===== config.mk =====
export PLATFORM = asap7
export DESIGN_NAME = mem_access_ctrl
export DESIGN_NICKNAME = d
export VERILOG_FILES = /design/src/rtl/mem_access_ctrl.sv
export SDC_FILE = /design/constraint.sdc
export NUM_CORES = 1
export LEC_CHECK = 0
export BUFFER_PORTS_ARGS = -buffer_cell BUFx4_ASAP7_75t_R
export CAP_MARGIN = 40
export CORE_ASPECT_RATIO = 1.1
export CORE_MARGIN = 1
export CORE_UTILIZATION = 50
export CORNER = BC
export DETAILED_ROUTE_END_ITERATION = 8
export GPL_ROUTABILITY_DRIVEN = 1
export HOLD_SLACK_MARGIN = 12.0
export PLACE_DENSITY = 0.8
export SYNTH_ARGS = -nofsm -noshare
export SYNTH_HDL_FRONTEND = slang
export SYNTH_SLANG_ARGS = --single-unit

===== constraint.sdc =====
# times in ps, capacitances in fF
create_clock -name clk -period 732 [get_ports clk]
set_clock_uncertainty 20 [all_clocks]
set_input_delay 36.6 -clock clk [delete_from_list [all_inputs] [get_ports clk]]
set_output_delay 36.6 -clock clk [all_outputs]
set_load 5 [all_outputs]

===== src/rtl/mem_access_ctrl.sv =====
// mem_access_ctrl: runs CPU memory transactions (byte/halfword/word) on a
// byte-wide synchronous RAM port. Each transaction becomes little-endian
// byte cycles, and each byte cycle is held for WAIT_CYCLES+1 clocks.
// Completion is reported on mfc. Every output is registered.
//
// Optional feature: define SIGN_EXT_EN to add the sext input. When it is
// set, byte and halfword reads are sign-extended instead of zero-extended.
//
// Ports:
//   clk, CLR          clock (rising edge), async active-low reset
//   mfa, rw, mas      request level, 1=read/0=write, size (00 B, 01 W, 10 H)
//   addr, din         byte address and write data, captured at acceptance
//   sext              (SIGN_EXT_EN only) sign-extend byte/halfword reads
//   dout              read data, holds its value between transactions
//   mfc, align_err    completion flag, misaligned/reserved-size flag
//   busy              high whenever the FSM is not in IDLE
//   ram_en, ram_we, ram_addr, ram_wdata, ram_rdata  byte-wide RAM port
module mem_access_ctrl #(
  parameter int unsigned ADDR_W      = 9,
  parameter int unsigned WAIT_CYCLES = 0
) (
  input  logic              clk,
  input  logic              CLR,
  input  logic              mfa,
  input  logic              rw,
  input  logic [1:0]        mas,
  input  logic [ADDR_W-1:0] addr,
  input  logic [31:0]       din,
`ifdef SIGN_EXT_EN
  input  logic              sext,
`endif
  output logic [31:0]       dout,
  output logic              mfc,
  output logic              align_err,
  output logic              busy,
  output logic              ram_en,
  output logic              ram_we,
  output logic [ADDR_W-1:0] ram_addr,
  output logic [7:0]        ram_wdata,
  input  logic [7:0]        ram_rdata
);

  localparam int unsigned WAIT_W = (WAIT_CYCLES == 0) ? 1 : $clog2(WAIT_CYCLES + 1);

  typedef enum logic [1:0] {IDLE, ACCESS, DONE} state_t;

  state_t              state_q, state_d;
  logic                rw_q, rw_d;
  logic [1:0]          last_q, last_d;      // index of the final byte (N-1)
  logic [1:0]          idx_q, idx_d;
  logic [1:0]          idx_n_c;
  logic [WAIT_W-1:0]   wcnt_q, wcnt_d;
  logic [ADDR_W-1:0]   addr_q, addr_d;
  logic [31:0]         din_q, din_d;
  logic                sext_q, sext_d;
  logic [31:0]         dout_q, dout_d;
  logic                mfc_q, mfc_d;
  logic                err_q, err_d;
  logic                busy_q, busy_d;
  logic                ram_en_q, ram_en_d;
  logic                ram_we_q, ram_we_d;
  logic [ADDR_W-1:0]   ram_addr_q, ram_addr_d;
  logic [7:0]          ram_wdata_q, ram_wdata_d;
  logic                misalign_c;
  logic [1:0]          last_c;

  // Reserved size always fails; halfword/word need natural alignment.
  always_comb begin
    misalign_c = 1'b0;
    last_c     = 2'd0;
    case (mas)
      2'b00: last_c = 2'd0;
      2'b01: begin last_c = 2'd3; misalign_c = (addr[1:0] != 2'b00); end
      2'b10: begin last_c = 2'd1; misalign_c = addr[0]; end
      default: misalign_c = 1'b1;
    endcase
  end

  assign idx_n_c = idx_q + 2'd1;

  // Next-state and next-output logic.
  always_comb begin
    state_d     = state_q;
    rw_d        = rw_q;
    last_d      = last_q;
    idx_d       = idx_q;
    wcnt_d      = wcnt_q;
    addr_d      = addr_q;
    din_d       = din_q;
    sext_d      = sext_q;
    dout_d      = dout_q;
    mfc_d       = mfc_q;
    err_d       = err_q;
    ram_en_d    = ram_en_q;
    ram_we_d    = ram_we_q;
    ram_addr_d  = ram_addr_q;
    ram_wdata_d = ram_wdata_q;

    case (state_q)
      IDLE: begin
        if (mfa) begin
          rw_d   = rw;
          last_d = last_c;
          addr_d = addr;
          din_d  = din;
`ifdef SIGN_EXT_EN
          sext_d = sext;
`else
          sext_d = 1'b0;
`endif
          if (misalign_c) begin
            state_d = DONE;
            mfc_d   = 1'b1;
            err_d   = 1'b1;
          end else begin
            state_d     = ACCESS;
            idx_d       = 2'd0;
            wcnt_d      = '0;
            err_d       = 1'b0;
            ram_en_d    = 1'b1;
            ram_we_d    = ~rw;
            ram_addr_d  = addr;
            ram_wdata_d = din[7:0];
            if (rw) dout_d = 32'h0;
          end
        end
      end

      ACCESS: begin
        if (wcnt_q == WAIT_W'(WAIT_CYCLES)) begin
          // Last cycle of this byte: ram_rdata is valid now.
          wcnt_d = '0;
          if (rw_q) dout_d[{idx_q, 3'b000} +: 8] = ram_rdata;
          if (idx_q == last_q) begin
            state_d  = DONE;
            mfc_d    = 1'b1;
            ram_en_d = 1'b0;
            ram_we_d = 1'b0;
`ifdef SIGN_EXT_EN
            // The final byte of a read is the most significant, so its
            // top bit is the sign.
            if (rw_q && sext_q) begin
              if (last_q == 2'd0)      dout_d[31:8]  = {24{ram_rdata[7]}};
              else if (last_q == 2'd1) dout_d[31:16] = {16{ram_rdata[7]}};
            end
`endif
          end else begin
            idx_d       = idx_n_c;
            ram_addr_d  = addr_q + ADDR_W'(idx_n_c);
            ram_wdata_d = din_q[{idx_n_c, 3'b000} +: 8];
          end
        end else begin
          wcnt_d = wcnt_q + WAIT_W'(1);
        end
      end

      DONE: begin
        if (!mfa) begin
          state_d = IDLE;
          mfc_d   = 1'b0;
          err_d   = 1'b0;
        end
      end

      default: state_d = IDLE;
    endcase

    busy_d = (state_d != IDLE);
  end

  // State and registered outputs; reset aborts any access in flight.
  always_ff @(posedge clk or negedge CLR) begin
    if (!CLR) begin
      state_q     <= IDLE;
      rw_q        <= 1'b0;
      last_q      <= 2'd0;
      idx_q       <= 2'd0;
      wcnt_q      <= '0;
      addr_q      <= '0;
      din_q       <= 32'h0;
      sext_q      <= 1'b0;
      dout_q      <= 32'h0;
      mfc_q       <= 1'b0;
      err_q       <= 1'b0;
      busy_q      <= 1'b0;
      ram_en_q    <= 1'b0;
      ram_we_q    <= 1'b0;
      ram_addr_q  <= '0;
      ram_wdata_q <= 8'h0;
    end else begin
      state_q     <= state_d;
      rw_q        <= rw_d;
      last_q      <= last_d;
      idx_q       <= idx_d;
      wcnt_q      <= wcnt_d;
      addr_q      <= addr_d;
      din_q       <= din_d;
      sext_q      <= sext_d;
      dout_q      <= dout_d;
      mfc_q       <= mfc_d;
      err_q       <= err_d;
      busy_q      <= busy_d;
      ram_en_q    <= ram_en_d;
      ram_we_q    <= ram_we_d;
      ram_addr_q  <= ram_addr_d;
      ram_wdata_q <= ram_wdata_d;
    end
  end

  assign dout      = dout_q;
  assign mfc       = mfc_q;
  assign align_err = err_q;
  assign busy      = busy_q;
  assign ram_en    = ram_en_q;
  assign ram_we    = ram_we_q;
  assign ram_addr  = ram_addr_q;
  assign ram_wdata = ram_wdata_q;

endmodule

Word-level counts from Yosys, hierarchy flattened:

Index checks and enable logic that the tools add are counted.

* register bits: 103
* input port bits: 55
* output and inout port bits: 54
* word-level logic and storage cells: 102

* add/sub/neg operators: 4
* equal/unequal tests: 14
* shift operators: 3
* multiplexer cells: 51
* bitwise gates (word level): 1
* reduce and logical (&&, ||, !) cells: 14

Operators with widths (number)
* $mux W32: 5
* $pmux W32 S2: 1
* $mux W9: 4
* $bwmux W32: 1
* $mux W8: 4
* $shift A8 B7 Y32 const A: 1
* $shiftx A32 B6 Y8: 1
* $shiftx A8 B7 Y32: 1
* $mux W2: 9
* $ne A2 B2 Y1 const B: 9
* $pmux W9 S2: 1
* $mux W1: 16
* $pmux W8 S2: 1
* $reduce_and A6 Y1: 2
* $reduce_and A5 Y1: 2
* $add A9 B2 Y9: 1
* $pmux W1 S2: 4
* $pmux W2 S2: 2
* $reduce_bool A2 Y1: 4
* $neg A5 Y7: 1
* $pmux W1 S3: 2
* $pmux W2 S3: 1
* $reduce_and A3 Y1: 2
* $eq A2 B1 Y1 const B: 2
* other kinds (8): 10

Depth between registers and ports, before layout:

Gate-level depths: netlist (run 1).

* depth after elaboration: 6
* mapped depth: 10
* gate-level depth less buffers: 9

Worst setup path before layout (run 1):

OpenSTA, ideal clock, no wires.

* kind: reg2reg
* from: register idx_q[0]
* to: register ram_addr_q[6] (netlist: ram_addr[6])
* library setup time: 15.0 ps
* arrival: 252.9 ps
* data required time: 697.0 ps
* slack: 444.0 ps
* stages on the path, launching flop included: 11
* path buffers: 1
* period minus slack after synthesis: 288.0 ps
* cell sequence: DFFASRHQNx1 BUFx3 INVx1 NAND2x1 AND2x2 FAx1 INVx1 OR5x1 XNOR2x2 OA211x2 AOI21x1

* word-level cells in the longest chain between the ends: 5
* elaborated cells on any way between the ends: 8
* those cells by class: add/sub: 2; eq/ne: 2; mux: 3; reduce/logical: 1

RTL lines
* start: declaration: line 50 `logic [1:0] idx_q, idx_d;`
* start signal: assignment: line 194 `idx_q <= idx_d;`
* $add A2 B1 Y2: line 79 `assign idx_n_c = idx_q + 2'd1;`
* $add A9 B2 Y9: line 149 `ram_addr_d = addr_q + ADDR_W'(idx_n_c);`
* $mux W9: line 134 `if (idx_q == last_q) begin`
* $mux W9: line 130 `if (wcnt_q == WAIT_W'(WAIT_CYCLES)) begin`
* $pmux W9 S2: line 99 `case (state_q)`
* end signal: assignment: line 205 `ram_addr_q <= ram_addr_d;`
* end: declaration: line 62 `logic [ADDR_W-1:0] ram_addr_q, ram_addr_d;`

Several ways; a longest one is shown, not always the timed one. The select of a mux whose other input is x is not followed.
A chain may end at the register's enable or synchronous reset.

Final worst setup path (run 1):

* from: register idx_q[1]
* to: register ram_addr_q[6] (netlist: ram_addr[6])

The elaborated chain is that of the path after synthesis.

==> results of run 1 <==
==> layout make-up <==
| cell class | instances | area [µm²] | area share [%] |
|---|---|---|---|
| flip-flops and latches | 102 | 38.7 | 37.4 |
| multi-input cells | 308 | 30.7 | 29.7 |
| repair buffers | 247 | 21.6 | 20.9 |
| tie cells | 102 | 4.46 | 4.32 |
| inverters | 81 | 3.67 | 3.56 |
| well taps | 94 | 2.74 | 2.65 |
| clock buffers | 14 | 1.39 | 1.34 |
| clock inverters | 1 | 0.0729 | 0.0706 |
==> registers in the layout (all words and copies together), names as in the netlist <==
signal and flops:
busy 1, align_err 1, ram_wdata 8, ram_en 1, state_q 2, idx_q 2, ram_we 1, ram_addr 9
dout 32, addr_q 9, mfc 1, last_q 2, din_q 32, rw_q 1
==> worst max-delay path, cell delays in order, from the launching register on <==
cell,delay [ps]
DFFASRHQNx1,74
INVx1,48
NAND2x1,18
AND2x2,25
FAx1,24
INVx1,25
OR5x1,37
XNOR2x2,19
OA211x2,22
AOI21x1,10
==> cells in the mapped netlist (2+ instances only) <==
library cell  instances  share of area, %
INVx1                78               4.5
NAND2x1              64               7.4
AND3x1                4              0.46
BUFx6f                3              0.58
NOR2x2                2              0.39
XNOR2x2               7               1.5
OR4x1                 3              0.40
OAI21x1              35               5.4
XOR2x2                3              0.64
OR3x1                12               1.4
AO21x2                2              0.27
OA21x2                9               1.2
NAND2x2               2              0.39
BUFx2                16               1.5
AND2x2               20               2.3
AND4x1                3              0.40
NOR2x1               25               2.9
OR2x2                 5              0.58
OA211x2              31               4.8
INVx4                 3              0.35
DFFASRHQNx1         102                51
BUFx3                 8              0.93
AO21x1               65               7.5
AOI21x1              10               1.5
==> cells by family (layout without fill, tap and decap cells) <==
family / count (synthesis) / count (layout) / synth area share [%]
buffers and inverters: 109 / 343 / 8.25
and+or+nand+nor: 142 / 142 / 16.9
other: 1 / 102 / 0.0578
DFF: 102 / 102 / 51.1
adders and majority gates: 1 / 1 / 0.270
xor gates and xnor gates: 10 / 10 / 2.12
AOI/OAI and AO/OA: 155 / 155 / 21.2
==> path summary, 6_finish.rpt <==
path / startpoint / to / slack [ps] / cells past startpoint
setup / recovery: idx_q[1] / ram_addr[6] / 392 / 9
hold / removal: CLR / dout[18] / 9 / 3
setup reg to reg: idx_q[1] / ram_addr[6] / 392 / 9
hold reg to reg: dout[16] / dout[16] / 18 / 1
max in group asynchronous: CLR / din_q[27] / 609 / 3
min in group clk: din[3] / ram_wdata[3] / 15 / 4
==> power by group through the flow <==
| stage | combinational [mW] | sequential (mW) | clock (mW) |
|---|---|---|---|
| final | 0.577 | 0.392 | 0.108 |
| after global routing | 0.599 | 0.397 | 0.114 |
| after CTS | 0.573 | 0.391 | 0.109 |
| after detailed placement | 0.528 | 0.396 | 0 |
| after global placement | 0.511 | 0.403 | 0 |
| after floorplan | 0.442 | 0.373 | 0 |
==> metal layers <==
metal  track usage, %  vias to the layer above  wire, µm
M3               22.2                      391       883
M1                  -                     2232         -
M6                  0                        0         0
M4               2.28                       60       142
M7                  0                        -         0
M5               3.48                        0        60
M2               21.0                     3179       562
==> what timing repair did <==
item,4_1_cts,5_1_grt
setup endpoints to repair,0,0
hold buffers,135,1
hold endpoints to repair,135,1
setup buffers,0,0
==> through the flow <==
stage | power [mW] | hold WS, ps | setup slack [ps] | instance area, µm² | utilization (%)
finish | 1.08 | 9.25 | 392 | 103 | 69.8
global route | 1.11 | 13.0 | 384 | 103 | 69.8
CTS | 1.07 | 13.5 | 397 | 103 | 69.7
detailed placement | 0.925 | 18.2 | 401 | 91.9 | 62.1
global placement | 0.914 | 17.9 | 339 | 91.2 | 61.6
floorplan | 0.815 | -0.303 | 444 | 80.0 | -
==> cell usage in the layout, fill, tap and decap left out, types with 7 or more instances in the layout <==
cell type,netlist,final
OAI21x1,35,35
INVx1,78,78
AO21x1,65,65
OA21x2,9,9
NAND2x1,64,64
TIEHIx1,1,102
BUFx2,16,140
DFFASRHQNx1,102,102
BUFx4,0,117
OR3x1,12,12
AND2x2,20,20
XNOR2x2,7,7
NOR2x1,25,25
OA211x2,31,31
AOI21x1,10,10
==> run summary, run 1 <==
CTS tree: built
IO buf count: 108
die footprint: 204 µm²
hpwl dp: 1.11 mm
worst skew pair latency: 49 ps
Pleak: 51.6 nW
Int Pwr: 0.645 mW
Routed WL: 1.65 mm
Die Ht: 14.9 µm
Most used DFF post-synth: DFFASRHQNx1
DR vias/cell: 6.18
power per cell area: 10400 nW/µm²
largest net degree at the start of global routing: 103
routability-driven placement congestion ratio: 0.538
CTS Buf Count: 9
Worst Max-Slew Pin Slew: 254 ps
maximum vdd drop: 0.00232 V
Final Hold Violating Endpoints: 0
fin crit period: 340 ps
Synth Instances: 520
Logic pwr share: 53.6%
pins over their slew limit: 0
htree depth: 3
final period utilization: 46.5%
clk sink count: 102
worst path arrival time: 354 ps
initial core utilization: 51.1%
Vias: 5862
Cell variety after synth: 32
syn_area_per_cell: 0.145 µm²
DRC: 0
Fin Setup TNS: 0 ps
All-Layer GR Usage: 10.1%
switch share: 40.1%
synthesis-stage register bit count: 102
async set-or-reset flop fraction in the synthesized netlist: 100%
Die W: 13.7 µm
Layout Nets: 907
min-delay worst type: in2async
Final setup viols: 0
status: completed
WS Path Type: reg2reg
share of cells above drive strength 1: 40.7%
fmax: 2940 MHz
non-filler cells, final: 949
Yosys warning count: 1
maximum fanout along the worst path: 14
io pins: 109
# rows: 47
Startpoint Class: flip-flop
Routed Antenna Nets: 0
Crit path required time: 746 ps
wire length per cell: 1.74 µm
NetSw: 0.432 mW
ant diodes: 0
Crit. End Element: flip-flop
clock transition at the registers of the reported paths: 21 ps
vias in the first global route: 5612
first-pass GRT wire length: 2.69 mm
clock power share: 10.1%
GR Overflow Total: 0
Clock Tree Root: BUFx4
Max-Cap Viols: 0
Seq pwr share: 36.4%
first-pass iteration count of the detailed router: 4
Area Growth Syn to Fin: 36.6%
1st-iter DRT viols: 91
Post-Syn Area: 75.6 µm²
filler cell count: 728
PostCTS Resize Cnt: 0
core area: 148 µm²
Placed Instances: 798
Max Root-Sink Buffers: 2
sequential-to-total area share from yosys stat: 51.1%
Worst slew margin: 20.6%
RSZ-0062 raised after global routing: false
(Power assumes the default switching activity.)
==> run 2: changes to the inputs <==
- clock period: 732 -> 325 ps (I/O delays scaled with it)
==> run summary, run 2 (synthesis gave the netlist of run 1 again) <==
Logic pwr share: 56.0% (+2.4 points)
Routed WL: 1.91 mm (+16%)
Seq pwr share: 34.2% (-2.2 points)
Layout Nets: 1039 (+15%)
CTS Buf Count: 9 (unchanged)
power per cell area: 22600 nW/µm² (+120%)
wire length on M2: 612 µm (+8.9%)
Pleak: 57.9 nW (+12%)
non-filler cells, final: 1080 (+14%)
Vias: 6611 (+13%)
Critical R2R Capture: ram_addr[6]
fin crit period: 293 ps (-47.4 ps)
R2R depth: 9 (unchanged)
final worst setup slack: 32.3 ps (-360 ps)
Area Growth Syn to Fin: 49.0%
NetSw: 1.02 mW (+140%)
maximum vdd drop: 0.00653 V (+180%)
pins over their slew limit: 0 (unchanged)
Int Pwr: 1.53 mW (+140%)
wire length per cell: 1.77 µm (+1.9%)
clock power share: 9.9% (-0.2 points)
PostCTS Resize Cnt: 0 (unchanged)
HP Start: addr[3]
IO buf count: 108 (unchanged)
Finished Core Util: 76.1% (+6.3 points)
Startpoint Class: flip-flop
slowest CP cell: DFFASRHQNx1
register area: 38.7 µm² (unchanged)
initial core utilization: 51.1% (unchanged)
WS Path Type: reg2reg
Crit path required time: 340 ps (-406 ps)
commonest non-fill, non-tap cell in the layout: BUFx2
GR Overflow Total: 0 (unchanged)
Fin Setup TNS: 0 ps (unchanged)
Worst Max-Slew Pin Slew: 210 ps (-44.2 ps)
M3 routed WL: 1.05 mm (+19%)
DP Worst Slack: 38.2 ps (-362 ps)
commonest non-fill, non-tap cells in the layout: BUFx2, BUFx4, DFFASRHQNx1, TIEHIx1, INVx1
worst skew pair latency: 49 ps (about the same)
Post-CTS Hold Buffers: 167 (+24%)
Max Root-Sink Buffers: 2 (unchanged)
htree depth: 3 (unchanged)
CTS tree: built
first-pass iteration count of the detailed router: 4 (unchanged)
worst path arrival time: 308 ps (-46 ps)
hpwl dp: 1.11 mm (+0.44%)
All-Layer GR Usage: 10.2% (+0.075 points)
Reg2Reg Setup Slack: 32 ps (-360 ps)
Final Hold Violating Endpoints: 0 (unchanged)
hold path depth: 6
clk sink count: 102 (unchanged)
crit-path max cell delay: 60 ps (-14 ps)
Hold Slack: 14.3 ps (+5.03 ps)
maximum fanout along the worst path: 8 (-6)
Die Ht: 14.9 µm (unchanged)
status: completed
Hold Path Sink: addr_q[3]
Routed Antenna Nets: 0 (unchanged)
Clock Tree Root: BUFx4
clock transition at the registers of the reported paths: 20 ps (about the same)
first-pass GRT wire length: 2.73 mm (+1.4%)
Crit. End Element: flip-flop
Final setup viols: 0 (unchanged)
CP Cell Sequence: BUFx3, NAND2x1, AND2x2, FAx1, INVx1, OR5x1, XNOR2x2, OA211x2, AOI21x1
1st-iter DRT viols: 139 (+53%)
vias in the first global route: 5749 (+2.4%)
filler cell count: 598 (-18%)
switch share: 40.0% (-0.11 points)
# rows: 47 (unchanged)
DR vias/cell: 6.12 (-0.90%)
io pins: 109 (unchanged)
Die W: 13.7 µm (unchanged)
routability-driven placement congestion ratio: 0.561 (+4.4%)
min-delay worst type: in2reg
Max-Cap Viols: 0 (unchanged)
Reg-to-Reg Start: idx_q[1]
die footprint: 204 µm² (unchanged)
core area: 148 µm² (unchanged)
Post-CTS Repair Setup Buffers: 0 (unchanged)
RSZ-0062 raised after global routing: false
fmax: 3420 MHz (+16%)
Multi-input gate area: 30.7 µm² (unchanged)
DRC: 0 (unchanged)
ant diodes: 0 (unchanged)
share of cells above drive strength 1: 48.6% (+7.9 points)
Worst slew margin: 34.4% (+14 points)
DR WL M4: 172 µm (+21%)
Placed Instances: 801 (+0.38%)
final period utilization: 90.1% (+44 points)
largest net degree at the start of global routing: 103 (unchanged)
-- run 2: changes by cell type in the layout (fill, tap and decap cells not counted) --
cell     before  now
BUFx6f        1    2
BUFx12        1    0
BUFx16f       1    0
BUFx2       140  267
BUFx8         1    2
BUFx3         0    4
-- run 2: power by group through the flow --
stage	Sequential (mW)	Combinational (mW)	Clock, mW
final	0.869	1.42	0.252
after global routing	0.880	1.47	0.264
after CTS	0.866	1.34	0.252
after detailed placement	0.879	1.20	0
after global placement	0.876	1.19	0
after floorplan	0.841	0.995	0
-- run 2: routing by layer --
| layer | up-vias | global-route usage [%] | part of all wire [%] |
|---|---|---|---|
| M1 | 2495 | - | - |
| M2 | 3573 | 20.9 | 32 |
| M3 | 473 | 22.4 | 55 |
| M4 | 70 | 2.36 | 9.0 |
| M5 | 0 | 3.74 | 4.0 |
| M6 | 0 | 0 | 0 |
| M7 | - | 0 | 0 |
-- run 2: cell type report --
cell class | count | area share, %
Sequential cell | 102 | 34.3
Timing Repair Buffer | 379 | 27.5
Multi-Input combinational cell | 308 | 27.2
Tie cell | 102 | 3.96
Inverter | 81 | 3.26
Tap cell | 94 | 2.43
Clock buffer | 13 | 1.26
Clock inverter | 1 | 0.0647
-- run 2: how the worst max path moves through the flow --
stage | from | endpoint | slack, ps | cells past startpoint
finish | idx_q[1] | ram_addr[6] | 32 | 9
global placement | idx_q[1] | ram_addr[6] | 43 | 9
floorplan | idx_q[0] | ram_addr[6] | 37 | 10
global route | idx_q[1] | ram_addr[6] | 24 | 9
detailed placement | idx_q[1] | ram_addr[6] | 38 | 9
CTS | idx_q[1] | ram_addr[6] | 35 | 9
-- run 2: worst max-delay path: cells and delay by family (launching register included) --
kind                     cells  cell delay [ps]
AND/OR/NAND/NOR              3               72
flip-flops                   1               60
buffers and inverters        2               49
AO/OA/AOI/OAI                2               32
adder cells (fa/ha/maj)      1               23
XOR/XNOR                     1               20
-- run 2: through the flow --
stage	total power, mW	instance area [µm²]
2_1_floorplan	1.84	80.0
3_3_place_gp	2.06	91.9
3_5_place_dp	2.08	91.9
4_1_cts	2.46	106
5_1_grt	2.62	113
6_report	2.54	113
==> run 3: changes to the inputs <==
- CORE_UTILIZATION: 50 -> 57
- CTS_CLUSTER_SIZE: not set -> 25
- PLACE_DENSITY: 0.8 -> 0.88
==> run summary, run 3 (synthesis gave the netlist of run 1 again) <==
ant diodes: 0 (unchanged)
Critical R2R Capture: ram_addr[6]
Multi-input gate area: 30.7 µm² (unchanged)
pins over their slew limit: 0 (unchanged)
Routed WL: 2.25 mm (+18%)
share of cells above drive strength 1: 48.3% (-0.26 points)
HP Start: addr[3]
Worst Max-Slew Pin Slew: 170 ps (-39.6 ps)
worst path arrival time: 319 ps (+11 ps)
register area: 38.7 µm² (unchanged)
Vias: 7097 (+7.4%)
wire length per cell: 2.10 µm (+19%)
slowest CP cell: DFFASRHQNx1
RSZ-0062 raised after global routing: false
initial core utilization: 58.3% (+7.3 points)
Reg2Reg Setup Slack: 23 ps (-10 ps)
Fin Setup TNS: 0 ps (unchanged)
htree depth: 3 (unchanged)
CTS tree: built
1st-iter DRT viols: 200 (+44%)
Area Growth Syn to Fin: 48.4%
largest net degree at the start of global routing: 103 (unchanged)
first-pass GRT wire length: 2.86 mm (+4.7%)
commonest non-fill, non-tap cell in the layout: BUFx2
R2R depth: 8 (-1)
CTS Buf Count: 9 (unchanged)
fmax: 3310 MHz (-3.2%)
min-delay worst type: in2reg
filler cell count: 403 (-33%)
Pleak: 57.8 nW (-0.24%)
die footprint: 183 µm² (-11%)
status: completed
CP top delay family: buffers and inverters
Routed Antenna Nets: 0 (unchanged)
worst skew pair latency: 52 ps (+4 ps)
routability-driven placement congestion ratio: 0.569 (+1.5%)
commonest non-fill, non-tap cells in the layout: BUFx2, BUFx4, DFFASRHQNx1, TIEHIx1, INVx1
Startpoint Class: flip-flop
clock transition at the registers of the reported paths: 23 ps (+2 ps)
maximum vdd drop: 0.00906 V (+39%)
Placed Instances: 794 (-0.87%)
DR vias/cell: 6.64 (+8.5%)
final period utilization: 93.1% (+3.0 points)
Final Hold Violating Endpoints: 0 (unchanged)
# rows: 44 (-6.4%)
maximum fanout along the worst path: 39 (+31)
Hold Path Sink: addr_q[3]
vias in the first global route: 6078 (+5.7%)
non-filler cells, final: 1069 (-1.0%)
first-pass iteration count of the detailed router: 4 (unchanged)
power per cell area: 23100 nW/µm² (+2.3%)
Crit. End Element: flip-flop
Die Ht: 14.1 µm (-5.5%)
hpwl dp: 1.12 mm (+0.58%)
Crit path required time: 342 ps (about the same)
Max Root-Sink Buffers: 2 (unchanged)
DRC: 0 (unchanged)
fin crit period: 302 ps (+9.77 ps)
Reg-to-Reg Start: idx_q[0]
GR Overflow Total: 0 (unchanged)
Finished Core Util: 86.6% (+10 points)
IO buf count: 108 (unchanged)
Die W: 13.0 µm (-5.4%)
clk sink count: 102 (unchanged)
Worst slew margin: 46.7% (+12 points)
Layout Nets: 1032 (-0.67%)
io pins: 109 (unchanged)
WS Path Type: reg2reg
hold path depth: 6 (unchanged)
core area: 130 µm² (-12%)
CP Cell Sequence: BUFx3, NAND2x1, FAx1, INVx1, OR5x1, XNOR2x2, OA211x2, AOI21x1
Final setup viols: 0 (unchanged)
crit-path max cell delay: 51 ps (-9 ps)
Clock Tree Root: BUFx4
All-Layer GR Usage: 12.2% (+2.0 points)
Max-Cap Viols: 0 (unchanged)
crit path buf inv count: 2 (unchanged)
run 3: cell types whose count changed in the layout (fill, tap and decap cells not counted):
cell    previous run  this run
BUFx12             0         1
BUFx2            267       259
BUFx3              4         3
BUFx8              2         1
INVx4              3         5
INVx3              1         3
run 3: worst register-to-register path: stages (launching register included):
cell	delay, ps
DFFASRHQNx1	51
BUFx3	42
NAND2x1	29
FAx1	28
INVx1	28
OR5x1	38
XNOR2x2	20
OA211x2	24
AOI21x1	10
run 3: cell type report:
class	count	area share, %
clock buffer	11	1.09
clock inverter	5	0.351
inverter	81	3.27
multi-input combinational	308	27.3
sequential	102	34.5
tap	88	2.29
tie	102	3.98
timing repair buffer	372	27.2
run 3: what timing repair did:
item	CTS	global route
gates resized for setup	0	0
hold buffers	166	93
endpoints found under the hold margin	201	157
endpoints found under the setup margin	0	0
setup buffers	0	0
run 3: stage by stage:
stage	hold slack [ps]	total power, mW	setup WS [ps]	cell area, µm²
2_1_floorplan	-20.7	1.84	37.0	80.0
3_3_place_gp	16.5	2.05	45.1	91.6
3_5_place_dp	16.6	2.08	41.2	91.6
4_1_cts	-24.7	2.46	37.0	105
5_1_grt	11.8	2.64	20.2	112
6_report	12.6	2.59	22.5	112
run 3: worst max-delay path by stage:
stage / start / end / cells past startpoint
after floorplan: idx_q[0] / ram_addr[6] / 10
after detailed placement: idx_q[0] / ram_addr[6] / 8
after CTS: idx_q[0] / ram_addr[6] / 8
final: idx_q[0] / ram_addr[6] / 8
after global placement: idx_q[0] / ram_addr[6] / 8
after global routing: idx_q[0] / ram_addr[6] / 8
run 3: power breakdown:
group | switching, mW | total [mW] | internal [mW]
clock network | 0.166 | 0.266 | 0.100
registers | 0.173 | 0.879 | 0.706
logic | 0.737 | 1.45 | 0.710
run 3: metal layers:
layer | global-route usage (%) | routed length (µm)
M7 | 0 | 2
M6 | 0 | 1
M5 | 3.61 | 120
M4 | 2.72 | 273
M3 | 28.1 | 1240
M2 | 24.4 | 606
